`src/rtl/hazard_scoreboard_pkg.sv`:
```
// Shared types for the hazard scoreboard: generalised forwarding bus record
// and stall cause encoding used by the optional stall statistics.
package hazard_scoreboard_pkg;

  localparam int XLEN_DEF = 64;
  localparam int NREG_DEF = 32;
  localparam int RW_DEF   = $clog2(NREG_DEF);

  // One forwarding bus at the default widths (successor of tran_t).
  typedef struct packed {
    logic              valid;
    logic [RW_DEF-1:0] dst;
    logic [XLEN_DEF-1:0] data;
    logic              ismem;
  } fwd_bus_t;

  typedef enum logic [1:0] {
    STALL_NONE,
    STALL_LOADUSE,
    STALL_LONG,
    STALL_SAT
  } stall_cause_e;

  // Single cause for a stalled cycle: load-use beats long beats saturation.
  function automatic stall_cause_e stall_cause(input logic stall, input logic ldu,
                                               input logic lwait, input logic sat);
    if (!stall) return STALL_NONE;
    if (ldu)    return STALL_LOADUSE;
    if (lwait)  return STALL_LONG;
    if (sat)    return STALL_SAT;
    return STALL_NONE;
  endfunction

endpackage

```
`src/rtl/hazard_scoreboard_if.sv`:
```
// Decode/forwarding/commit bundle between the pipeline and the scoreboard.
// Optional stall counters appear when SCOREBOARD_STATS_EN is defined.
interface hazard_scoreboard_if #(
  parameter int XLEN   = 64,
  parameter int NREG   = 32,
  parameter int NPORT  = 2,
  parameter int NSTAGE = 2
);
  import hazard_scoreboard_pkg::*;

  localparam int RW = $clog2(NREG);

  logic                    issue_valid;
  logic                    issue_ready;
  logic [NPORT*RW-1:0]     issue_rs;
  logic                    issue_wen;
  logic [RW-1:0]           issue_rd;
  logic                    issue_long;
  logic [NPORT*XLEN-1:0]   rf_data;
  logic [NPORT*XLEN-1:0]   op_data;
  logic [NSTAGE-1:0]       fwd_valid;
  logic [NSTAGE*RW-1:0]    fwd_dst;
  logic [NSTAGE*XLEN-1:0]  fwd_data;
  logic [NSTAGE-1:0]       fwd_ismem;
  logic                    wb_valid;
  logic [RW-1:0]           wb_rd;
  logic                    long_done;
  logic [RW-1:0]           long_rd;
  logic [XLEN-1:0]         long_data;
  logic                    flush;
  logic                    pending_any;
`ifdef SCOREBOARD_STATS_EN
  logic [63:0]             stat_loaduse;
  logic [63:0]             stat_long;
  logic [63:0]             stat_sat;
`endif

  modport master (
    output issue_valid, issue_rs, issue_wen, issue_rd, issue_long, rf_data,
           fwd_valid, fwd_dst, fwd_data, fwd_ismem, wb_valid, wb_rd,
           long_done, long_rd, long_data, flush,
`ifdef SCOREBOARD_STATS_EN
    input  stat_loaduse, stat_long, stat_sat,
`endif
    input  issue_ready, op_data, pending_any
  );

  modport slave (
    input  issue_valid, issue_rs, issue_wen, issue_rd, issue_long, rf_data,
           fwd_valid, fwd_dst, fwd_data, fwd_ismem, wb_valid, wb_rd,
           long_done, long_rd, long_data, flush,
`ifdef SCOREBOARD_STATS_EN
    output stat_loaduse, stat_long, stat_sat,
`endif
    output issue_ready, op_data, pending_any
  );

endinterface

```
`src/rtl/hazard_scoreboard_operand_bypass.sv`:
```
// One operand read port: picks the youngest matching forwarding bus, then a
// completing long-latency result, then the regfile value, and flags why the
// operand cannot be used this cycle.
module hazard_scoreboard_operand_bypass
  import hazard_scoreboard_pkg::*;
#(
  parameter int XLEN   = 64,
  parameter int NREG   = 32,
  parameter int NSTAGE = 2,
  parameter int RW     = $clog2(NREG)
) (
  input  logic [RW-1:0]          rs,
  input  logic [XLEN-1:0]        rf_data,
  input  logic [NSTAGE-1:0]      fwd_valid,
  input  logic [NSTAGE*RW-1:0]   fwd_dst,
  input  logic [NSTAGE*XLEN-1:0] fwd_data,
  input  logic [NSTAGE-1:0]      fwd_ismem,
  input  logic                   long_done,
  input  logic [RW-1:0]          long_rd,
  input  logic [XLEN-1:0]        long_data,
  input  logic                   cnt_busy,
  input  logic                   lng_busy,
  output logic [XLEN-1:0]        op_data,
  output logic                   loaduse,
  output logic                   long_wait,
  output logic                   unresolved
);

  logic            fwd_hit;
  logic            fwd_mem;
  logic [XLEN-1:0] fwd_val;
  logic            long_hit;

  // Priority mux; the descending scan lets the lowest (youngest) stage win.
  always_comb begin
    fwd_hit = 1'b0;
    fwd_mem = 1'b0;
    fwd_val = '0;
    for (int s = NSTAGE - 1; s >= 0; s--) begin
      if (fwd_valid[s] && (fwd_dst[s*RW +: RW] == rs) && (rs != '0)) begin
        fwd_hit = 1'b1;
        fwd_mem = fwd_ismem[s];
        fwd_val = fwd_data[s*XLEN +: XLEN];
      end
    end
    long_hit = long_done && (long_rd == rs) && (rs != '0);

    if (rs == '0)     op_data = '0;
    else if (fwd_hit) op_data = fwd_val;
    else if (long_hit) op_data = long_data;
    else              op_data = rf_data;

    loaduse    = fwd_hit && fwd_mem;
    long_wait  = lng_busy && !long_hit;
    unresolved = cnt_busy && !fwd_hit && !long_hit;
  end

endmodule

```
`src/rtl/hazard_scoreboard.sv`:
```
// Per-register in-flight writer table with operand bypass and issue stall.
// Optional feature macro: SCOREBOARD_STATS_EN (per-cause stall counters).
module hazard_scoreboard
  import hazard_scoreboard_pkg::*;
#(
  parameter int XLEN   = 64,
  parameter int NREG   = 32,
  parameter int NPORT  = 2,
  parameter int NSTAGE = 2,
  parameter int CNTW   = 2
) (
  input  logic          clk,
  input  logic          reset,
  hazard_scoreboard_if.slave bus
);

  localparam int RW = $clog2(NREG);
  localparam logic [CNTW-1:0] CNT_MAX = '1;

  logic [CNTW-1:0]       cnt     [NREG];
  logic [CNTW-1:0]       cnt_nxt [NREG];
  logic [NREG-1:0]       lng;
  logic [NREG-1:0]       lng_nxt;

  logic [NPORT-1:0]      port_ldu;
  logic [NPORT-1:0]      port_lwait;
  logic [NPORT-1:0]      port_unres;
  logic [NPORT*XLEN-1:0] op_flat;

  logic                  waw;
  logic                  sat;
  logic                  issue_fire;

  logic                  inc_r;
  logic                  wb_r;
  logic                  ld_r;
  logic [CNTW:0]         up_r;
  logic [1:0]            dec_r;

  for (genvar p = 0; p < NPORT; p++) begin : g_port
    logic [RW-1:0] rs;
    assign rs = bus.issue_rs[p*RW +: RW];

    hazard_scoreboard_operand_bypass #(
      .XLEN(XLEN), .NREG(NREG), .NSTAGE(NSTAGE), .RW(RW)
    ) u_bypass (
      .rs        (rs),
      .rf_data   (bus.rf_data[p*XLEN +: XLEN]),
      .fwd_valid (bus.fwd_valid),
      .fwd_dst   (bus.fwd_dst),
      .fwd_data  (bus.fwd_data),
      .fwd_ismem (bus.fwd_ismem),
      .long_done (bus.long_done),
      .long_rd   (bus.long_rd),
      .long_data (bus.long_data),
      .cnt_busy  (cnt[rs] != '0),
      .lng_busy  (lng[rs]),
      .op_data   (op_flat[p*XLEN +: XLEN]),
      .loaduse   (port_ldu[p]),
      .long_wait (port_lwait[p]),
      .unresolved(port_unres[p])
    );
  end

  assign bus.op_data = op_flat;

  assign waw = bus.issue_wen && lng[bus.issue_rd];
  assign sat = bus.issue_wen && (cnt[bus.issue_rd] == CNT_MAX);
  assign bus.issue_ready = !(|port_ldu) && !(|port_lwait) && !(|port_unres) && !waw && !sat;
  assign issue_fire = bus.issue_valid && bus.issue_ready && bus.issue_wen &&
                      (bus.issue_rd != '0);

  // Next table contents: net of issue/writeback/long-completion events, floored at zero.
  always_comb begin
    inc_r = 1'b0;
    wb_r  = 1'b0;
    ld_r  = 1'b0;
    up_r  = '0;
    dec_r = '0;
    for (int r = 0; r < NREG; r++) begin
      cnt_nxt[r] = '0;
      lng_nxt[r] = 1'b0;
    end
    if (!bus.flush) begin
      for (int r = 1; r < NREG; r++) begin
        inc_r = issue_fire && (bus.issue_rd == RW'(r));
        wb_r  = bus.wb_valid && (bus.wb_rd == RW'(r));
        ld_r  = bus.long_done && (bus.long_rd == RW'(r));
        up_r  = {1'b0, cnt[r]} + (CNTW+1)'(inc_r);
        dec_r = {1'b0, wb_r} + {1'b0, ld_r};
        cnt_nxt[r] = (up_r > (CNTW+1)'(dec_r)) ? CNTW'(up_r - (CNTW+1)'(dec_r)) : '0;
        lng_nxt[r] = inc_r ? bus.issue_long : (ld_r ? 1'b0 : lng[r]);
      end
    end
  end

  // Table register.
  always_ff @(posedge clk or negedge reset) begin
    if (!reset) begin
      for (int r = 0; r < NREG; r++) cnt[r] <= '0;
      lng <= '0;
    end else begin
      for (int r = 0; r < NREG; r++) cnt[r] <= cnt_nxt[r];
      lng <= lng_nxt;
    end
  end

  // Any register with an outstanding writer.
  always_comb begin
    bus.pending_any = 1'b0;
    for (int r = 0; r < NREG; r++) begin
      if (cnt[r] != '0) bus.pending_any = 1'b1;
    end
  end

`ifdef SCOREBOARD_STATS_EN
  stall_cause_e cause;
  logic [63:0]  st_ldu;
  logic [63:0]  st_lng;
  logic [63:0]  st_sat;

  assign cause = stall_cause(bus.issue_valid && !bus.issue_ready, |port_ldu,
                             (|port_lwait) || waw, sat);

  // Stall counters survive flush; only reset clears them.
  always_ff @(posedge clk or negedge reset) begin
    if (!reset) begin
      st_ldu <= '0;
      st_lng <= '0;
      st_sat <= '0;
    end else begin
      case (cause)
        STALL_LOADUSE: st_ldu <= st_ldu + 64'd1;
        STALL_LONG:    st_lng <= st_lng + 64'd1;
        STALL_SAT:     st_sat <= st_sat + 64'd1;
        default:       ;
      endcase
    end
  end

  assign bus.stat_loaduse = st_ldu;
  assign bus.stat_long    = st_lng;
  assign bus.stat_sat     = st_sat;
`endif

endmodule
```
`src/flat_wrapper.sv`:
```
// flat-port wrapper written by rule: the top's interface ports become plain ports
module hazard_scoreboard_flat import hazard_scoreboard_pkg::*;
#(
  parameter int XLEN   = 64,
  parameter int NREG   = 32,
  parameter int NPORT  = 2,
  parameter int NSTAGE = 2,
  parameter int CNTW   = 2
)
  (clk, reset, bus_issue_valid, bus_issue_rs, bus_issue_wen, bus_issue_rd, bus_issue_long, bus_rf_data, bus_fwd_valid, bus_fwd_dst, bus_fwd_data, bus_fwd_ismem, bus_wb_valid, bus_wb_rd, bus_long_done, bus_long_rd, bus_long_data, bus_flush, bus_issue_ready, bus_op_data, bus_pending_any);
  hazard_scoreboard_if #(.XLEN(XLEN), .NREG(NREG), .NPORT(NPORT), .NSTAGE(NSTAGE)) bus_i ();
  input  logic clk;
  input  logic reset;
  input wire logic [$bits(bus_i.issue_valid)-1:0] bus_issue_valid;
  input wire logic [$bits(bus_i.issue_rs)-1:0] bus_issue_rs;
  input wire logic [$bits(bus_i.issue_wen)-1:0] bus_issue_wen;
  input wire logic [$bits(bus_i.issue_rd)-1:0] bus_issue_rd;
  input wire logic [$bits(bus_i.issue_long)-1:0] bus_issue_long;
  input wire logic [$bits(bus_i.rf_data)-1:0] bus_rf_data;
  input wire logic [$bits(bus_i.fwd_valid)-1:0] bus_fwd_valid;
  input wire logic [$bits(bus_i.fwd_dst)-1:0] bus_fwd_dst;
  input wire logic [$bits(bus_i.fwd_data)-1:0] bus_fwd_data;
  input wire logic [$bits(bus_i.fwd_ismem)-1:0] bus_fwd_ismem;
  input wire logic [$bits(bus_i.wb_valid)-1:0] bus_wb_valid;
  input wire logic [$bits(bus_i.wb_rd)-1:0] bus_wb_rd;
  input wire logic [$bits(bus_i.long_done)-1:0] bus_long_done;
  input wire logic [$bits(bus_i.long_rd)-1:0] bus_long_rd;
  input wire logic [$bits(bus_i.long_data)-1:0] bus_long_data;
  input wire logic [$bits(bus_i.flush)-1:0] bus_flush;
  output wire logic [$bits(bus_i.issue_ready)-1:0] bus_issue_ready;
  output wire logic [$bits(bus_i.op_data)-1:0] bus_op_data;
  output wire logic [$bits(bus_i.pending_any)-1:0] bus_pending_any;
  assign bus_i.issue_valid = bus_issue_valid;
  assign bus_i.issue_rs = bus_issue_rs;
  assign bus_i.issue_wen = bus_issue_wen;
  assign bus_i.issue_rd = bus_issue_rd;
  assign bus_i.issue_long = bus_issue_long;
  assign bus_i.rf_data = bus_rf_data;
  assign bus_i.fwd_valid = bus_fwd_valid;
  assign bus_i.fwd_dst = bus_fwd_dst;
  assign bus_i.fwd_data = bus_fwd_data;
  assign bus_i.fwd_ismem = bus_fwd_ismem;
  assign bus_i.wb_valid = bus_wb_valid;
  assign bus_i.wb_rd = bus_wb_rd;
  assign bus_i.long_done = bus_long_done;
  assign bus_i.long_rd = bus_long_rd;
  assign bus_i.long_data = bus_long_data;
  assign bus_i.flush = bus_flush;
  assign bus_issue_ready = bus_i.issue_ready;
  assign bus_op_data = bus_i.op_data;
  assign bus_pending_any = bus_i.pending_any;
  hazard_scoreboard #(.XLEN(XLEN), .NREG(NREG), .NPORT(NPORT), .NSTAGE(NSTAGE), .CNTW(CNTW)) u_core (.clk(clk), .reset(reset), .bus(bus_i));
endmodule
```
`config.mk`:
```
export PLATFORM = ihp-sg13g2
export DESIGN_NAME = hazard_scoreboard_flat
export DESIGN_NICKNAME = d
export VERILOG_FILES = /design/src/rtl/hazard_scoreboard_pkg.sv /design/src/rtl/hazard_scoreboard_if.sv /design/src/rtl/hazard_scoreboard_operand_bypass.sv /design/src/rtl/hazard_scoreboard.sv /design/src/flat_wrapper.sv
export SDC_FILE = /design/constraint.sdc
export NUM_CORES = 1
export LEC_CHECK = 0
export BUFFER_PORTS_ARGS = -buffer_cell sg13g2_buf_4
export CORE_MARGIN = 20
export CORE_UTILIZATION = 55
export CTS_BUF_LIST = sg13g2_buf_16
export DETAILED_ROUTE_END_ITERATION = 7
export MAX_ROUTING_LAYER = Metal4
export PLACE_DENSITY = 0.82
export SETUP_SLACK_MARGIN = 0.02
export SLEW_MARGIN = 5
export SYNTH_ARGS = -nofsm -noshare
export SYNTH_HDL_FRONTEND = slang
export SYNTH_SLANG_ARGS = --single-unit
```
`constraint.sdc`:
```
create_clock -name clk -period 2.5 [get_ports clk]
set_input_delay 0.5 -clock clk [delete_from_list [all_inputs] [get_ports clk]]
set_output_delay 0.5 -clock clk [all_outputs]
set_load 0.05 [all_outputs]
```
; Word level (Yosys, flattened, before mapping)
; Cells that the tools add are included.
[classes]
add_sub_neg = 93
order_cmp = 37
eq_ne = 100
mux = 159
bitwise_logic = 3
n_reduce_logical = 203
[ops]
columns = op, count
row1 = $mux W64, 10
row2 = $eq A5 B5 Y1 const B, 48
row3 = $logic_and A1 B1 Y1, 122
row4 = $eq A5 B4 Y1 const B, 24
row5 = $mux W1, 104
row6 = $add A2 B1 Y3, 31
row7 = $gt A3 B2 Y1, 31
row8 = $reduce_bool A3 Y1, 31
row9 = $mux W2, 37
row10 = $reduce_bool A2 Y1, 33
row11 = $add A1 B1 Y2, 31
row12 = $mux W62, 1
row13 = $sub A2 B2 Y2, 31
row14 = $eq A5 B3 Y1 const B, 12
row15 = $mux W31, 1
row16 = $bmux W2 S5, 3
row17 = $eq A5 B2 Y1 const B, 6
row18 = $eq A5 B5 Y1, 6
row19 = $ge A6 B6 Y1 const B, 3
row20 = $lt A5 B6 Y1 const B, 3
row21 = $not A5 Y6, 3
row22 = $bmux W1 S5, 3
row23 = $eq A5 B1 Y1 const B, 3
row24 = $reduce_bool A5 Y1, 3
row25 = other kinds (4), 15
[totals]
reg_bits = 93
in_bits = 367
elab_cells = 657

; Depth between registers and ports, before layout
[logic_depth]
word_depth = 32
depth_mapped = 17
ltp_nobuf = 9

; Modules after synthesis
; From an unflattened synthesis, not the netlist that was laid out.
[unflattened]
hier_cells = 1958
area_unflattened_um2 = 24608.9
[by_module_without_submodules]
columns = module, instances, cells_each, area_per_inst_um2, seq_area_each_um2
row1 = hazard_scoreboard, 1, 1158, 16398.2, 4556.0
row2 = hazard_scoreboard_operand_bypass, 2, 400, 4105.3, 0.0

; Least setup slack after synthesis
; No wires, ideal clock.
[synth_path]
path_type = input to output
startpoint = input bus_issue_rs[7]
endpoint = output bus_op_data[107]
arrival_time_ns = 1.997
required_time_ns = 2.000
setup_slack_ns = 0.003
cell_stages = 14
path_buffers = 6
path_cell_list = buf_8 or2_1 buf_4 or4_1 buf_4 nand4_1 buf_2 buf_2 buf_2 mux2_1 nor2_1 nor3_1 a21oi_1 nor2_1
[synth_between]
elab_chain_len = 7
word_cells_on_any_way = 18
classes_between = eq/ne: 3 / mux: 7 / reduce/logical: 8
[synth_rtl]
columns = item, line
row1 = "start, declared", flat_wrapper.sv:15  ; input wire logic [$bits(bus_i.issue_rs)-1:0] bus_issue_rs;
row2 = $eq A5 B5 Y1, hazard_scoreboard_operand_bypass.sv:40  ; if (fwd_valid[s] && (fwd_dst[s*RW +: RW] == rs) && (rs != '0)) begin
row3 = $logic_and A1 B1 Y1 (2 in a row), hazard_scoreboard_operand_bypass.sv:40
row4 = $mux W64 or $mux W1 (tied branches) (2 in a row), hazard_scoreboard_operand_bypass.sv:40
row5 = $mux W64, hazard_scoreboard_operand_bypass.sv:49  ; else if (fwd_hit) op_data = fwd_val;
row6 = $mux W64 *, hazard_scoreboard_operand_bypass.sv:48  ; if (rs == '0) op_data = '0;
row7 = "end, declared", flat_wrapper.sv:31  ; output wire logic [$bits(bus_i.op_data)-1:0] bus_op_data;
; Mark *: on every way between the ends. The rest lies on a longest branch, timed or not.

; Final worst setup path
[layout_path]
startpoint = input bus_issue_rs[0]
endpoint = output bus_op_data[30]
; Same word-level chain as after synthesis.

==> summary by stage <==
Finish
Leaving out fill and tap cells, the most frequent cell in the layout is sg13g2_buf_4. In the final layout, the share of cells above drive strength 1 is 0.270. Leaving out fill and tap cells, the most frequent cells in the layout are 493 x sg13g2_buf_4, 398 x sg13g2_nor2_1, 223 x sg13g2_buf_1, 210 x sg13g2_a21oi_1, 180 x sg13g2_nand4_1.

The utilization after layout is 0.762. The final-stage net count is 3309. The repair_antennas step left the layout with diodes totalling 0. Relative to the synthesized area, the layout overhead comes to 36.2%.

Placed design
Once detailed placement completed, the half-perimeter wirelength came to 94.9 mm. The number of input and output port buffers inserted is 496. Prior to clock tree synthesis, the placed netlist has a worst setup slack of -0.0719 ns. The congestion estimate from routability-driven global placement came to 0.966.

Die
The initial utilization of the core area, before any placement, comes to 0.559. Pin placement for this block handled 497 I/O pins. The floorplan has 58 rows. The flow inserted 0 tap cells. The placeable core area is 48700 sq um.

In this run the horizontal extent of the chip is 263 microns. The floorplan step defined a die boundary enclosing 69000 sq um. From bottom edge to top edge, the die measures 263 microns.

Setup path
On the worst path, the slowest cell contributes a delay of 0.19 ns. The number of buffers and inverters on the critical path is 5. The largest fanout of any net on the critical path is 8. The reg-to-reg setup timing slack is 0.30 ns. Traced cell by cell, the critical path runs through buf_4 -> nor4_2 -> and2_1 -> or4_1 -> buf_2 -> buf_8 -> buf_16 -> and2_1 -> a221oi_1 -> nor3_1 -> a21oi_1 -> nor2_1 -> buf_8.

The endpoint of the lowest-slack register-to-register path is u_core.cnt[45]. STA classifies the critical path endpoint as a primary output. Measured in cells, the most critical reg-to-reg path has a length of 13. The startpoint identified for the worst register-to-register timing path is u_core.cnt[24]. The critical path arrival is 1.98 ns. Among cell families on the critical path, the largest total delay comes from simple AND/OR/NAND/NOR gates. The type of origin of the critical path is an input pin. At the worst endpoint, the required time is 2.00 ns. The slowest cell on the critical path is sg13g2_nor4_2. By startpoint and endpoint, the worst setup path is classified as input pin to primary output.

Drt
Using the TritonRoute via totals, the vias-per-cell ratio works out to 7.41. The remaining antenna violation count is 0. The final routed DRC violation total is 0. The iteration count of the initial detailed-routing pass is 6. The total via count after detailed routing is 21800. In this run, the number of DRC markers left after iteration 0 of detailed routing was 2575. Wires add up to 111 mm.

The routed length per placed instance is 37.9 microns.

Flow run
The number of max-capacitance violations reported is 0.

Timing
The final worst-path setup slack is 0.0213 ns. Between clock sinks in the finished design, the worst skew comes to 0.00954 ns. The actual slew at the worst max-slew pin is 0.565 ns.

After layout, the minimum clock period comes to 2.48 ns. The highest achievable clock rate is 0.403 GHz. The final count of pins violating max slew came to 0.

The final cycle utilization of the critical path is 0.991. The final number of hold-violating endpoints is 0. The worst slew margin relative to its limit is 0.775. The number of failing setup endpoints in the final timing report is 0. The max-fanout violation count is 1. Setup repair after global routing could not meet its margin everywhere.

Clock network
The tree is rooted in a sg13g2_buf_16. Counting every sink on the clock net gives 93. TritonCTS built the clock tree. The number of H-tree levels is 4.

The longest clock path from root to sink contains 2 buffers. The clock input transition at the sequential cells of the worst setup and hold paths is 0.03 ns. For the worst-skew pair, the clock arrives at the later sink with an insertion delay of 0.22 ns. In this run, CTS created clock tree buffers numbering 17.

GRT
The wire length of the first global-routing pass is 157 mm. The number of antenna violations at the first check in global routing was 0. For this run, the total global-route usage over all layers was measured as 0.277.

The remaining global-route overflow is 0. Entering global routing, the biggest net connects 17 pins. The via count of the first global-routing pass is 19600.

Outcome
The final reports fail on fanout limit. The run finished, with violations left.

Pwr
Across the VDD grid, the largest voltage drop is 13100 uV. For this design the static power due to leakage is 1060 nW. The power density over cell area is 148 nW/um^2.

Yosys
The most area-hungry cell type in the Yosys netlist is sg13g2_dfrbpq_1. The average cell area after synthesis is 11.6 sq um. Synthesis produced a netlist with a net count of 2726. The post-synthesis instance area is 27300 sq um. Synthesis produced 2359 cells. The share of synthesized area in the top cell type comes to 0.167. The register bit total from synthesis is 93. After synthesis, the cell types taking the most area are sg13g2_dfrbpq_1 17%, sg13g2_nor2_1 13%, sg13g2_a21oi_1 7.2%. The most frequently used flop master after synthesis is sg13g2_dfrbpq_1. The yosys synthesis warning count is 1.

Of the synthesized area, sequential elements account for 0.167. Counting distinct cell types in the post-synthesis netlist gives 34.

Hold path
The worst hold path was traced through 2 stages. The hold path endpoint is u_core.lng[10]. The kind of path behind the tightest hold check is flip-flop to flip-flop. The startpoint identified for the worst hold timing path is u_core.lng[10].
==> cell usage after synthesis (11+ instances only) <==
library cell / number
sg13g2_or3_1: 13
sg13g2_nor3_1: 172
sg13g2_nand4_1: 180
sg13g2_nand2b_1: 40
sg13g2_o21ai_1: 37
sg13g2_and2_1: 88
sg13g2_buf_4: 14
sg13g2_a21oi_1: 216
sg13g2_mux2_1: 93
sg13g2_buf_2: 50
sg13g2_a22oi_1: 11
sg13g2_or4_1: 20
sg13g2_xnor2_1: 18
sg13g2_buf_1: 218
sg13g2_nor2b_1: 81
sg13g2_buf_8: 28
sg13g2_inv_1: 54
sg13g2_a221oi_1: 80
sg13g2_or2_1: 18
sg13g2_nand2_1: 102
sg13g2_dfrbpq_1: 93
sg13g2_nor2_1: 473
sg13g2_a21o_1: 14
sg13g2_mux4_1: 33
sg13g2_xor2_1: 40
sg13g2_nand3_1: 147
==> cell type report <==
class | count | area [sq um]
Timing Repair Buffer | 876 | 11500
Inverter | 54 | 296
Sequential cell | 93 | 4560
Multi-Input combinational cell | 1900 | 20000
Clock inverter | 3 | 16.3
Clock buffer | 17 | 771
Fill cell | 2163 | 11600
==> through the flow <==
step | TNS (ns) | cell area, sq um | hold WS (ns) | cells | power, mW
floorplan | 0 | 27500 | 0.290 | 2359 | 3.06
finish | 0 | 37100 | 0.334 | 2943 | 5.48
global placement | 0 | 35000 | 0.314 | 2903 | 3.84
detailed placement | -1.10 | 35000 | 0.321 | 2903 | 3.86
CTS | 0 | 36000 | 0.328 | 2926 | 5.33
global route | -0.507 | 37100 | 0.342 | 2943 | 5.59
==> cells by family after synthesis <==
family | Yosys count | synth area share
xor+xnor | 58 | 0.0309
mux | 126 | 0.108
buf+inv | 366 | 0.120
compound gates | 358 | 0.138
simple gates | 1358 | 0.436
flops | 93 | 0.167
==> how the worst max path moves through the flow <==
stage	start	to	slack, ns	cells after the start
after global routing	bus_issue_rs[2]	bus_op_data[31]	-0.05	13
final	bus_issue_rs[0]	bus_op_data[30]	0.02	13
after detailed placement	bus_issue_rs[2]	u_core.cnt[56]	-0.07	13
after CTS	bus_issue_rs[2]	bus_issue_ready	0.007	10
after global placement	bus_issue_rs[2]	u_core.cnt[28]	0.007	13
after floorplan	bus_issue_rs[2]	bus_op_data[43]	0.08	13
==> worst min-delay path, stage by stage (launching register included) <==
cell and delay (ns):
sg13g2_dfrbpq_1 0.20, sg13g2_nand2_1 0.04, sg13g2_a21oi_1 0.05
==> sequential cells by signal (all words and copies together), names as in the netlist <==
name / cells
u_core.lng: 31
u_core.cnt: 62
==> what timing repair did <==
item	in CTS	in global routing
setup buffers	3	19
resized for setup	21	147
cloned	0	0
hold buffers	0	0
pin swaps	4	33
setup endpoints to repair	33	118
==> power by group <==
group          switching (mW)  internal (mW)
logic                    1.09          0.898
clock network           0.489          0.984
registers             0.00195           2.02
==> per-layer routing <==
layer	part of all wire	wire, microns	track usage
Metal2	0.43	47600	0.479
Metal3	0.46	51600	0.326
Metal4	0.11	12200	0.0131
Metal5	0	0	-
Power figures use the tool's default switching activity.
